### config.mk
export PLATFORM = ihp-sg13g2
export DESIGN_NAME = uart_pgload_16
export DESIGN_NICKNAME = d
export VERILOG_FILES = /design/src/rtl/uart_pgload_16_pkg.sv /design/src/rtl/uart_pgload_16_rx.sv /design/src/rtl/uart_pgload_16.sv
export SDC_FILE = /design/constraint.sdc
export NUM_CORES = 1
export LEC_CHECK = 0
export ABC_AREA = 1
export ABC_CLOCK_PERIOD_IN_PS = 1760
export BUFFER_PORTS_ARGS = -buffer_cell sg13g2_buf_4
export CORE_MARGIN = 20
export CORE_UTILIZATION = 28
export DETAILED_ROUTE_END_ITERATION = 8
export PLACE_DENSITY = 0.53
export SYNTH_ARGS = -nofsm -noshare
export SYNTH_HDL_FRONTEND = slang
export SYNTH_SLANG_ARGS = --single-unit
### constraint.sdc
create_clock -name upg_clk_i -period 1.76 [get_ports upg_clk_i]
set_input_delay 0.352 -clock upg_clk_i [delete_from_list [all_inputs] [get_ports upg_clk_i]]
set_output_delay 0.352 -clock upg_clk_i [all_outputs]
set_load 0.005 [all_outputs]
### src/rtl/uart_pgload_16_pkg.sv
// s86_pg_pkg: shared loader FSM states, RX engine states, status codes and default bit timing
package s86_pg_pkg;
  typedef enum logic [2:0] {HDR_LO, HDR_HI, W_LO, W_HI, STATUS, DONE, ERR} pg_state_t;
  typedef enum logic [1:0] {RX_IDLE, RX_START, RX_DATA, RX_STOP} rx_state_t;
  localparam logic [7:0] ACK = 8'h4B;
  localparam logic [7:0] NAK = 8'h45;
  localparam int DEF_CLKS_PER_BIT = 87;
endpackage

### src/rtl/uart_pgload_16_rx.sv
// uart_rx_byte: 8N1 receiver with synchronizer, glitch-rejecting start detect and stop-bit check
module uart_rx_byte
  import s86_pg_pkg::*;
#(
  parameter int CLKS_PER_BIT = DEF_CLKS_PER_BIT
) (
  input  logic       clk,
  input  logic       rst,
  input  logic       rx,
  output logic       byte_valid,
  output logic [7:0] byte_data,
  output logic       frame_err
);
  localparam int CW = $clog2(CLKS_PER_BIT);
  rx_state_t     rs;
  logic          s1, s2, s3;
  logic [CW-1:0] cnt;
  logic [2:0]    idx;
  always_ff @(posedge clk) begin
    if (rst) begin
      s1 <= 1'b1;
      s2 <= 1'b1;
      s3 <= 1'b1;
      rs <= RX_IDLE;
      cnt <= '0;
      idx <= '0;
      byte_valid <= 1'b0;
      frame_err <= 1'b0;
      byte_data <= '0;
    end else begin
      s1 <= rx;
      s2 <= s1;
      s3 <= s2;
      byte_valid <= 1'b0;
      frame_err <= 1'b0;
      cnt <= cnt + 1'b1;
      case (rs)
        RX_IDLE: begin
          cnt <= '0;
          if (s3 && !s2) rs <= RX_START;
        end
        RX_START: if (cnt == CW'(CLKS_PER_BIT / 2 - 1)) begin
          cnt <= '0;
          idx <= '0;
          rs <= s2 ? RX_IDLE : RX_DATA;
        end
        RX_DATA: if (cnt == CW'(CLKS_PER_BIT - 1)) begin
          cnt <= '0;
          byte_data <= {s2, byte_data[7:1]};
          idx <= idx + 1'b1;
          if (idx == 3'd7) rs <= RX_STOP;
        end
        default: if (cnt == CW'(CLKS_PER_BIT - 1)) begin
          byte_valid <= s2;
          frame_err <= !s2;
          rs <= RX_IDLE;
        end
      endcase
    end
  end
endmodule

### src/rtl/uart_pgload_16.sv
// uart_pgload_16: UART program loader writing length-prefixed 16-bit words to instruction memory
module uart_pgload_16
  import s86_pg_pkg::*;
#(
  parameter int CLKS_PER_BIT = DEF_CLKS_PER_BIT,
  parameter int ADR_W = 16
) (
  input  logic             upg_clk_i,
  input  logic             upg_rst_i,
  input  logic             upg_rx_i,
  output logic             upg_tx_o,
  output logic             upg_clk_o,
  output logic             upg_wen_o,
  output logic [ADR_W-1:0] upg_adr_o,
  output logic [15:0]      upg_dat_o,
  output logic             upg_done_o
);
  localparam int CW = $clog2(CLKS_PER_BIT);
  pg_state_t     st;
  logic          bv, ferr, go;
  logic [7:0]    bd, code, go_code;
  logic [15:0]   rem;
  logic [9:0]    sh;
  logic [3:0]    tx_bit;
  logic [CW-1:0] tx_cnt;
  assign upg_clk_o = upg_clk_i;
  uart_rx_byte #(.CLKS_PER_BIT(CLKS_PER_BIT)) u_rx (
    .clk(upg_clk_i),
    .rst(upg_rst_i),
    .rx(upg_rx_i),
    .byte_valid(bv),
    .byte_data(bd),
    .frame_err(ferr)
  );
  logic hdr_zero, last, err;
  always_comb begin
    hdr_zero = st == HDR_HI && bv && {bd, rem[7:0]} == 16'd0;
    last = st == W_HI && upg_wen_o && rem == 16'd1;
    err = ferr && (st == HDR_LO || st == HDR_HI || st == W_LO || st == W_HI);
    go = hdr_zero || last || err;
    go_code = err ? NAK : ACK;
  end
  always_ff @(posedge upg_clk_i) begin
    if (upg_rst_i) begin
      st <= HDR_LO;
      upg_wen_o <= 1'b0;
      upg_adr_o <= '0;
      upg_dat_o <= '0;
      upg_done_o <= 1'b0;
      upg_tx_o <= 1'b1;
      rem <= '0;
      sh <= '1;
      tx_bit <= '0;
      tx_cnt <= '0;
      code <= ACK;
    end else begin
      upg_wen_o <= 1'b0;
      upg_tx_o <= st == STATUS ? sh[0] : 1'b1;
      case (st)
        HDR_LO: if (bv) begin
          rem[7:0] <= bd;
          st <= HDR_HI;
        end
        HDR_HI: if (bv) begin
          rem[15:8] <= bd;
          st <= W_LO;
        end
        W_LO: if (bv) begin
          upg_dat_o[7:0] <= bd;
          st <= W_HI;
        end
        W_HI: if (upg_wen_o) begin
          upg_adr_o <= upg_adr_o + 1'b1;
          rem <= rem - 16'd1;
          st <= W_LO;
        end else if (bv) begin
          upg_dat_o[15:8] <= bd;
          upg_wen_o <= 1'b1;
        end
        STATUS: if (tx_cnt == CW'(CLKS_PER_BIT - 1)) begin
          tx_cnt <= '0;
          sh <= {1'b0, sh[9:1]};
          tx_bit <= tx_bit + 1'b1;
          if (tx_bit == 4'd9) begin
            st <= code == ACK ? DONE : ERR;
            upg_done_o <= code == ACK;
          end
        end else tx_cnt <= tx_cnt + 1'b1;
        default: ;
      endcase
      // entering STATUS overrides the per-state next state chosen above
      if (go) begin
        st <= STATUS;
        code <= go_code;
        sh <= {1'b1, go_code, 1'b0};
        tx_bit <= '0;
        tx_cnt <= '0;
      end
    end
  end
endmodule

==> impl_metrics.yaml, run 1 <==
placed_design:
  place.port_buffers: 38
  dpl-instance-area_mm2: 0.0103
  finalWeightedCongestion: 0.480
  placed_cells_incl_taps: 738
  detailedPlace.worstSlack_ps: 182
  hpwl_um: 12200
final_layout:
  nNetsFinal: 766
  finish.cell_count_without_fillers: 776
  insertedDiodeCount: 0
  most-common-layout-cells: "sg13g2_dfrbpq_1 (102), sg13g2_tiehi (102), sg13g2_inv_1 (87)"
  layout-drive-gt1-share_pct: 10.2
  synthToLayoutAreaGrowth_pct: 26.3
  final_util_pct: 36.5
  fin_area_mm2: 0.0113
global_routing:
  grt_max_degree: 17
  global_route.overflow_total: 0
  first_pass_grt_wire_length_um: 25300
  grtUsageTotal_pct: 4.61
  antenna_found_initial: 0
  vias_in_the_first_global_route: 4187
floorplan:
  core_region_area_mm2: 0.0310
  std_cell_rows: 46
  die_width_um: 219
  floorplan.initialDensity_pct: 28.9
  io_pins: 39
  tapcell.inserted: 0
  die-area_mm2: 0.0478
  die_h_um: 219
cts:
  cts.htree.levels: 4
  postCtsSetupRepairBufs: 0
  tritoncts: "done"
  cts_root_buf: "sg13g2_buf_8"
  cts-hold-fix-buffers: 0
  cts_resized: 0
  clkLatencyLatePin_ps: 300
  tritoncts.num_buffers: 17
  ctsLongestPathBuffers: 2
  clk_pin_slew_worst_paths_ps: 30
logic_synthesis:
  yosysWarnings: 1
  syn-instance-count: 587
  synth.ff_latch_count: 102
  avgSynthCellArea_um2: 15.2
  synth_top_flop_cell: "sg13g2_dfrbpq_1"
  synthDistinctLibCells: 28
  synth_seq_area_share_pct: 55.9
  syn-cell-area_mm2: 0.00894
power_and_ir_drop:
  static-leakage-power_nw: 1280
  power.ir.vdd_worst_mv: 4.82
  cellPowerDensity_mw_per_mm2: 560
  power_total_mw: 6.33
sta:
  hold_viol_final: 0
  worst_hold_slack_ps: 218
  pins_over_their_fanout_limit: 1
  worstMarginPinSlew_ps: 290
  slew-limit-headroom_pct: 88.4
  final.setup.tns_ps: 0
  timing.final.ws_setup_ps: 176
  clock-skew-final_ps: 2.79
  timing.final.setup_violations: 0
  maxSlewViolCount: 0
  setup_repair_after_global_routing_missed_its_margin: "false"
worst_setup_path:
  worst_path_largest_cell_delay_ps: 160
  crit_path_end_kind: "output pin"
  worstPathMaxFanout: 16
  cp_data_required_time_ps: 1410
  crit_arrival_ps: 1230
  cpMaxStageDelayCell: "sg13g2_buf_8"
  critPathKind: "clk2out"
  crit_chain: "buf_8, buf_16, buf_4"
  worst_r2r_path_depth: 10
  cp-start-kind: "clock port"
routing:
  top_layer: "Metal4"
  dr_wl_metal4_um: 165
  detail-route-antenna-nets: 0
  wirelength_metal2_um: 8310
  avgViaCountPerCell: 5.16
  finalWirelength_um: 15600
  detailroute.via_count: 4007
  drt_pre_antenna_iters: 4
  post_drt_wl_per_cell_um: 20.1
  routed-wl-metal3_um: 7130
  drt_drc_violations_left: 0
  initialDrtViolationCount: 144
hold_path:
  worst_hold_path.num_cells: 2
  hold_class: "in2reg"
flow_run:
  drv_cap: 0
status:
  outcome: "finished, violations left"
  failed_checks: "max-fanout violations"
where the power goes:
part / switching [mW] / internal, mW
combinational: 0.465 / 0.246
sequential: 0.0625 / 3.23
clock: 0.722 / 1.60
cell families (layout without fill, tap and decap cells):
group	count (synthesis)	in the layout	synth area share, %
AND/OR/NAND/NOR	226	226	21.0
flip-flops	102	102	55.9
other	1	102	0.0812
XOR/XNOR	9	9	1.46
AO/OA/AOI/OAI	137	137	14.2
buffers and inverters	112	200	7.41
state kept, by name (all words and copies together), names as in the netlist, 2 cells and up:
signal          cells
sh                 10
tx_bit              4
code                2
u_rx.rs             2
u_rx.byte_data      8
u_rx.cnt            7
upg_dat_o          16
upg_adr_o          16
tx_cnt              7
st                  3
rem                16
u_rx.idx            3
per-layer routing:
metal	vias to the layer above	GRT usage, %
Metal5	-	0
Metal4	0	0
Metal3	34	7.81
Metal2	1712	10.9
Metal1	2261	-
worst max-delay path: cells and delay by family:
kind	cells	cell delay, ps
buf+inv	3	350
layout make-up:
cell class | count | area, µm²
Fill cell | 2016 | 19700
Sequential cell | 102 | 5000
Multi-Input combinational cell | 372 | 3280
Clock buffer | 33 | 938
Timing Repair Buffer | 78 | 849
Tie cell | 102 | 740
Inverter | 89 | 492
synth_stat cells (4+ instances only):
cell type,instances,share of area (%)
sg13g2_dfrbpq_1,102,56
sg13g2_inv_1,87,5.3
sg13g2_a21oi_1,73,7.4
sg13g2_nor2_1,73,5.9
sg13g2_o21ai_1,55,5.6
sg13g2_nand2_1,54,4.4
sg13g2_nor3_1,44,4.5
sg13g2_buf_1,21,1.7
sg13g2_nand3_1,16,1.6
sg13g2_nand2b_1,8,0.81
sg13g2_xnor2_1,8,1.3
sg13g2_nand4_1,5,0.61
sg13g2_nor2b_1,5,0.51
sg13g2_nor4_1,5,0.61
sg13g2_a22oi_1,4,0.49
sg13g2_and2_1,4,0.41
path summary, 6_finish.rpt:
path                 from              to  slack (ps)
max             upg_clk_i       upg_clk_o         180
min reg2reg       u_rx.s2  u_rx.frame_err         250
min              upg_rx_i         u_rx.s1         220
max reg2reg  upg_adr_o[0]   upg_adr_o[14]         200
(Power assumes the default switching activity.)
==> run 2: changes to the inputs <==
--- a/config.mk
+++ b/config.mk
@@ -5,9 +5,10 @@
 export SDC_FILE = /design/constraint.sdc
 export NUM_CORES = 1
 export LEC_CHECK = 0
-export ABC_AREA = 1
+export ABC_AREA = 0
 export ABC_CLOCK_PERIOD_IN_PS = 1760
 export BUFFER_PORTS_ARGS = -buffer_cell sg13g2_buf_4
+export CAP_MARGIN = 20
 export CORE_MARGIN = 20
 export CORE_UTILIZATION = 28
 export DETAILED_ROUTE_END_ITERATION = 8
==> impl_metrics.yaml, run 2 <==
sta:
  timing.final.setup_violations: 0
  slew-limit-headroom_pct: 82.0
  maxSlewViolCount: 0
  worst_hold_slack_ps: 220
  worstMarginPinSlew_ps: 452
  final.setup.tns_ps: 0
  setup_repair_after_global_routing_missed_its_margin: "false"
  hold_viol_final: 0
  clock-skew-final_ps: 10.4
  pins_over_their_fanout_limit: 1
logic_synthesis:
  synthMostInstantiatedCell: "sg13g2_dfrbpq_1"
  synth_top_flop_cell: "sg13g2_dfrbpq_1"
  synthXorXnorAreaFrac_pct: 4.23
  main_combinational_cell_family_by_area_after_synthesis: "simple AND/OR/NAND/NOR gates"
  synth_top_cells_by_area: "sg13g2_dfrbpq_1 (52%), sg13g2_a21oi_1 (5.0%), sg13g2_nand2_1 (4.7%)"
  yosysWarnings: 1
  leading_post_synthesis_cells_by_instance_count: "sg13g2_dfrbpq_1 (102), sg13g2_nand2_1 (62), sg13g2_nor2_1 (60), sg13g2_a21oi_1 (53), sg13g2_nand2b_1 (38)"
  yosys.area_share.simple_pct: 26.3
  synth.ff_latch_count: 102
  synth_compound_gate_area_share_pct: 10.2
  synthDistinctLibCells: 31
  syn-instance-count: 576
  synthDominantAreaCellType: "sg13g2_dfrbpq_1"
  synthMuxAreaShare_pct: 2.65
  synth_top_area_share_pct: 52.1
  avgSynthCellArea_um2: 16.7
  synth_seq_area_share_pct: 52.1
  syn-cell-area_mm2: 0.00960
placed_design:
  dpl-instance-area_mm2: 0.0108
  finalWeightedCongestion: 0.469
  hpwl_um: 12200
  place.port_buffers: 38
global_routing:
  global_route.overflow_total: 0
  grt_max_degree: 17
  antenna_found_initial: 0
  first_pass_grt_wire_length_um: 26100
  grtUsageTotal_pct: 4.45
  vias_in_the_first_global_route: 4161
floorplan:
  die-area_mm2: 0.0507
  die_h_um: 225
  core_region_area_mm2: 0.0335
  floorplan.initialDensity_pct: 28.6
  io_pins: 39
  die_width_um: 225
  tapcell.inserted: 0
  std_cell_rows: 48
final_layout:
  multi_input_comb_area_mm2: 0.00417
  insertedDiodeCount: 0
  synthToLayoutAreaGrowth_pct: 22.4
  layout.area.seq_mm2: 0.00500
  layout-drive-gt1-share_pct: 9.05
  filler_cell_count: 2184
  fin_area_mm2: 0.0118
  largest_registers: "rem (16), upg_adr_o (16), upg_dat_o (16)"
  most-common-layout-cells: "sg13g2_dfrbpq_1 (102), sg13g2_tiehi (102), sg13g2_nand2_1 (62)"
  nNetsFinal: 741
routing:
  dr_wl_metal4_um: 474
  initialDrtViolationCount: 180
  post_drt_wl_per_cell_um: 21.6
  drt_pre_antenna_iters: 4
  top_layer: "Metal4"
  detailroute.via_count: 4072
  finalWirelength_um: 16300
  avgViaCountPerCell: 5.42
  drt_drc_violations_left: 0
  wirelength_metal2_um: 8750
  detail-route-antenna-nets: 0
  routed-wl-metal3_um: 7040
cts:
  clk_pin_slew_worst_paths_ps: 30
  cts.htree.levels: 4
  cts-hold-fix-buffers: 0
  tritoncts.num_buffers: 17
  cts_resized: 0
  tritoncts: "done"
  cts_root_buf: "sg13g2_buf_8"
  postCtsSetupRepairBufs: 0
  clkLatencyLatePin_ps: 310
  ctsLongestPathBuffers: 2
worst_setup_path:
  worst_path_largest_cell_delay_ps: 150
  worstPathMaxFanout: 16
  cp_data_required_time_ps: 1410
  ff_to_ff_setup_slack_ps: 340
  worst_r2r_path_depth: 8
  critPathKind: "clk2out"
  crit_arrival_ps: 1230
  crit_path_end_kind: "output pin"
  cpMaxStageDelayCell: "sg13g2_buf_8"
  crit_chain: "buf_8, buf_16, buf_4"
  cp-start-kind: "clock port"
  critical_path.reg2reg.endpoint: "rem[9]"
  r2r-start: "st[0]"
status:
  failed_checks: "max-fanout violations"
  outcome: "finished, violations left"
hold_path:
  timing.hold.worst_endpoint: "u_rx.cnt[3]"
  hold_class: "in2reg"
  holdCritStartpoint: "upg_rst_i"
  worst_hold_path.num_cells: 2
power_and_ir_drop:
  static-leakage-power_nw: 1410
  cellPowerDensity_mw_per_mm2: 468
  power_total_mw: 5.49
  power.ir.vdd_worst_mv: 15.9
flow_run:
  drv_cap: 0
[run 2: changes by cell type after synthesis, sizes merged, moves of 10 or more]
cell / before / now
inv: 89 / 13
nor3: 46 / 12
o21ai: 55 / 23
nand2b: 8 / 38
a21oi: 73 / 53
nor2: 76 / 60
and2: 4 / 19
xor2: 1 / 16
buf: 23 / 37
mux2: 0 / 14
or4: 0 / 10
[run 2: report_power, final]
group          internal, mW  switching (mW)
registers              3.09         0.00270
clock network          1.60           0.723
logic                0.0142          0.0547
total                  4.71           0.781
[run 2: kinds of logic (layout without fill, tap and decap cells)]
family          count (synthesis)  count (layout)
compound gates                100             100
xor+xnor                       28              28
buf+inv                        50             124
flops                         102             102
mux                            14              14
other cells                     1             102
simple gates                  281             281
[run 2: worst max-delay path by stage]
stage,end,from,depth (start not counted),slack (ps)
after global routing,upg_clk_o,upg_clk_i,3,150
final,upg_clk_o,upg_clk_i,3,180
after CTS,upg_clk_o,upg_clk_i,3,150
after floorplan,upg_adr_o[15],st[2],8,400
after detailed placement,rem[9],st[0],8,330
after global placement,rem[9],st[0],8,320
[run 2: stage by stage]
step	std cells	worst slack, ps	utilization, %
floorplan	677	400	-
global placement	719	323	32.3
detailed placement	719	330	32.3
CTS	751	152	35.0
global route	751	148	35.0
finish	751	179	35.0
[run 2: routing by layer]
layer   vias to the layer above  global-route usage (%)
Metal1                     2279                       -
Metal2                     1747                    11.3
Metal3                       46                    7.02
Metal4                        0                       0
Metal5                        -                       0
[run 2: layout make-up]
type                            count  area share, %
Clock buffer                       33           7.98
Inverter                           13          0.602
Multi-Input combinational cell    423           35.5
Sequential cell                   102           42.5
Tie cell                          102           6.30
Timing Repair Buffer               78           7.12
[run 2: worst max-delay path, delay by kind of cell]
family / cells / cell delay [ps]
buffers and inverters: 3 / 340
==> run 3: changes to the inputs <==
--- a/config.mk
+++ b/config.mk
@@ -6,13 +6,13 @@
 export NUM_CORES = 1
 export LEC_CHECK = 0
 export ABC_AREA = 0
-export ABC_CLOCK_PERIOD_IN_PS = 1760
+export ABC_CLOCK_PERIOD_IN_PS = 1450
 export BUFFER_PORTS_ARGS = -buffer_cell sg13g2_buf_4
 export CAP_MARGIN = 20
 export CORE_MARGIN = 20
-export CORE_UTILIZATION = 28
+export CORE_UTILIZATION = 54
 export DETAILED_ROUTE_END_ITERATION = 8
-export PLACE_DENSITY = 0.53
+export PLACE_DENSITY = 0.87
 export SYNTH_ARGS = -nofsm -noshare
 export SYNTH_HDL_FRONTEND = slang
 export SYNTH_SLANG_ARGS = --single-unit
==> constraint.sdc (replaced) <==
create_clock -name upg_clk_i -period 1.45 [get_ports upg_clk_i]
set_input_delay 0.29 -clock upg_clk_i [delete_from_list [all_inputs] [get_ports upg_clk_i]]
set_output_delay 0.29 -clock upg_clk_i [all_outputs]
set_load 0.005 [all_outputs]
==> impl_metrics.yaml, run 3 (same netlist as run 2, synthesis figures left out) <==
routing:
  drt_pre_antenna_iters: 4
  top_layer: "Metal4"
  detail-route-antenna-nets: 0
  post_drt_wl_per_cell_um: 21.3
  detailroute.via_count: 4442
  initialDrtViolationCount: 241
  drt_drc_violations_left: 0
  avgViaCountPerCell: 5.85
  dr_wl_metal4_um: 685
  finalWirelength_um: 16100
  wirelength_metal2_um: 9360
  routed-wl-metal3_um: 6080
sta:
  worstMarginPinSlew_ps: 422
  clock-skew-final_ps: 4.48
  final.setup.tns_ps: 0
  worst_hold_slack_ps: 116
  timing.fmax_mhz: 729
  timing.final.setup_violations: 0
  slew-limit-headroom_pct: 83.2
  hold_viol_final: 0
  timing.final.ws_setup_ps: 69.1
  fin_crit_ps: 1380
  maxSlewViolCount: 0
  finalCritPeriodShare_pct: 95.2
  pins_over_their_fanout_limit: 1
floorplan:
  die_width_um: 173
  tapcell.inserted: 0
  io_pins: 39
  die-area_mm2: 0.0300
  core_region_area_mm2: 0.0171
  die_h_um: 173
  floorplan.initialDensity_pct: 56.2
  std_cell_rows: 34
worst_setup_path:
  cpMaxStageDelayCell: "sg13g2_buf_4"
  cp.buffers_inverters: 3
  crit_chain: "buf_4, buf_8, buf_4"
  worst_path_dominant_cell_family: "buffers and inverters"
  cp_data_required_time_ps: 1160
  worstPathMaxFanout: 16
  critPathKind: "clk2out"
  crit_path_end_kind: "output pin"
  worst_path_largest_cell_delay_ps: 160
  ff_to_ff_setup_slack_ps: 80
  path_common_cell: "sg13g2_buf_4"
  cp-start-kind: "clock port"
  crit_arrival_ps: 1090
cts:
  clk_pin_slew_worst_paths_ps: 40
  ctsLongestPathBuffers: 2
  clkLatencyLatePin_ps: 340
  cts_root_buf: "sg13g2_buf_4"
  tritoncts: "done"
  cts.htree.levels: 4
  tritoncts.num_buffers: 17
placed_design:
  place.port_buffers: 38
  finalWeightedCongestion: 0.486
  placed_cells_incl_taps: 732
  detailedPlace.worstSlack_ps: 82.7
  hpwl_um: 12600
status:
  outcome: "finished, violations left"
  failed_checks: "max-fanout violations"
global_routing:
  antenna_found_initial: 0
  grtUsageTotal_pct: 7.36
  vias_in_the_first_global_route: 4343
  global_route.overflow_total: 0
  first_pass_grt_wire_length_um: 26600
  grt_max_degree: 17
power_and_ir_drop:
  cellPowerDensity_mw_per_mm2: 474
  static-leakage-power_nw: 417
  power.ir.vdd_worst_mv: 5.89
flow_run:
  drv_cap: 0
final_layout:
  finish.cell_count_without_fillers: 759
  insertedDiodeCount: 0
  nNetsFinal: 755
  synthToLayoutAreaGrowth_pct: 19.0
  largest_registers: "rem (16), upg_adr_o (16), upg_dat_o (16)"
  final_util_pct: 66.8
  most-common-layout-cells: "sg13g2_dfrbpq_1 (102), sg13g2_tiehi (102), sg13g2_nand2_1 (62)"
  layout-drive-gt1-share_pct: 8.56
hold_path:
  hold_class: "in2reg"
-- run 3: final timing paths --
check	depth (start not counted)	to	startpoint
setup / recovery	3	upg_clk_o	upg_clk_i
hold / removal	2	u_rx.frame_err	upg_rst_i
setup reg to reg	6	sh[2]	rem[5]
hold reg to reg	1	u_rx.s2	u_rx.s1
-- run 3: metrics by stage --
step	total power, mW	cell area, µm²
3_3_place_gp	3.91	11000
6_report	5.42	11400
3_5_place_dp	3.91	11000
2_1_floorplan	3.87	10300
5_1_grt	5.56	11400
4_1_cts	5.45	11400
-- run 3: area by class of cell --
class,count,area (µm²)
fill,811,5670
sequential,102,5000
multi-input combinational,423,4170
timing repair buffer,92,989
tie,102,740
clock buffer,19,414
inverter,13,70.8
clock inverter,8,43.5
-- run 3: worst register-to-register path, stage by stage, from the launching register on --
cell and delay [ps]:
sg13g2_dfrbpq_1 190, sg13g2_or4_1 250, sg13g2_nor4_1 290, sg13g2_a22oi_1 160, sg13g2_buf_1 150, sg13g2_nor2_1 110
sg13g2_or4_1 110
-- run 3: metal layers --
metal / up-vias / global-route usage (%)
Metal1: 2304 / -
Metal2: 1992 / 20.4
Metal3: 146 / 10.1
Metal4: 0 / 0.150
Metal5: - / 0
-- run 3: report_power, final --
group          switching (mW)  internal (mW)  total, mW
clock network           0.696          0.882       1.58
logic                  0.0680         0.0191     0.0872
registers             0.00380           3.75       3.75
-- run 3: what timing repair did --
item | 4_1_cts | 5_1_grt
resized for setup | 0 | 0
setup buffers | 0 | 1
hold buffers | 0 | 0
endpoints found under the setup margin | 0 | 11
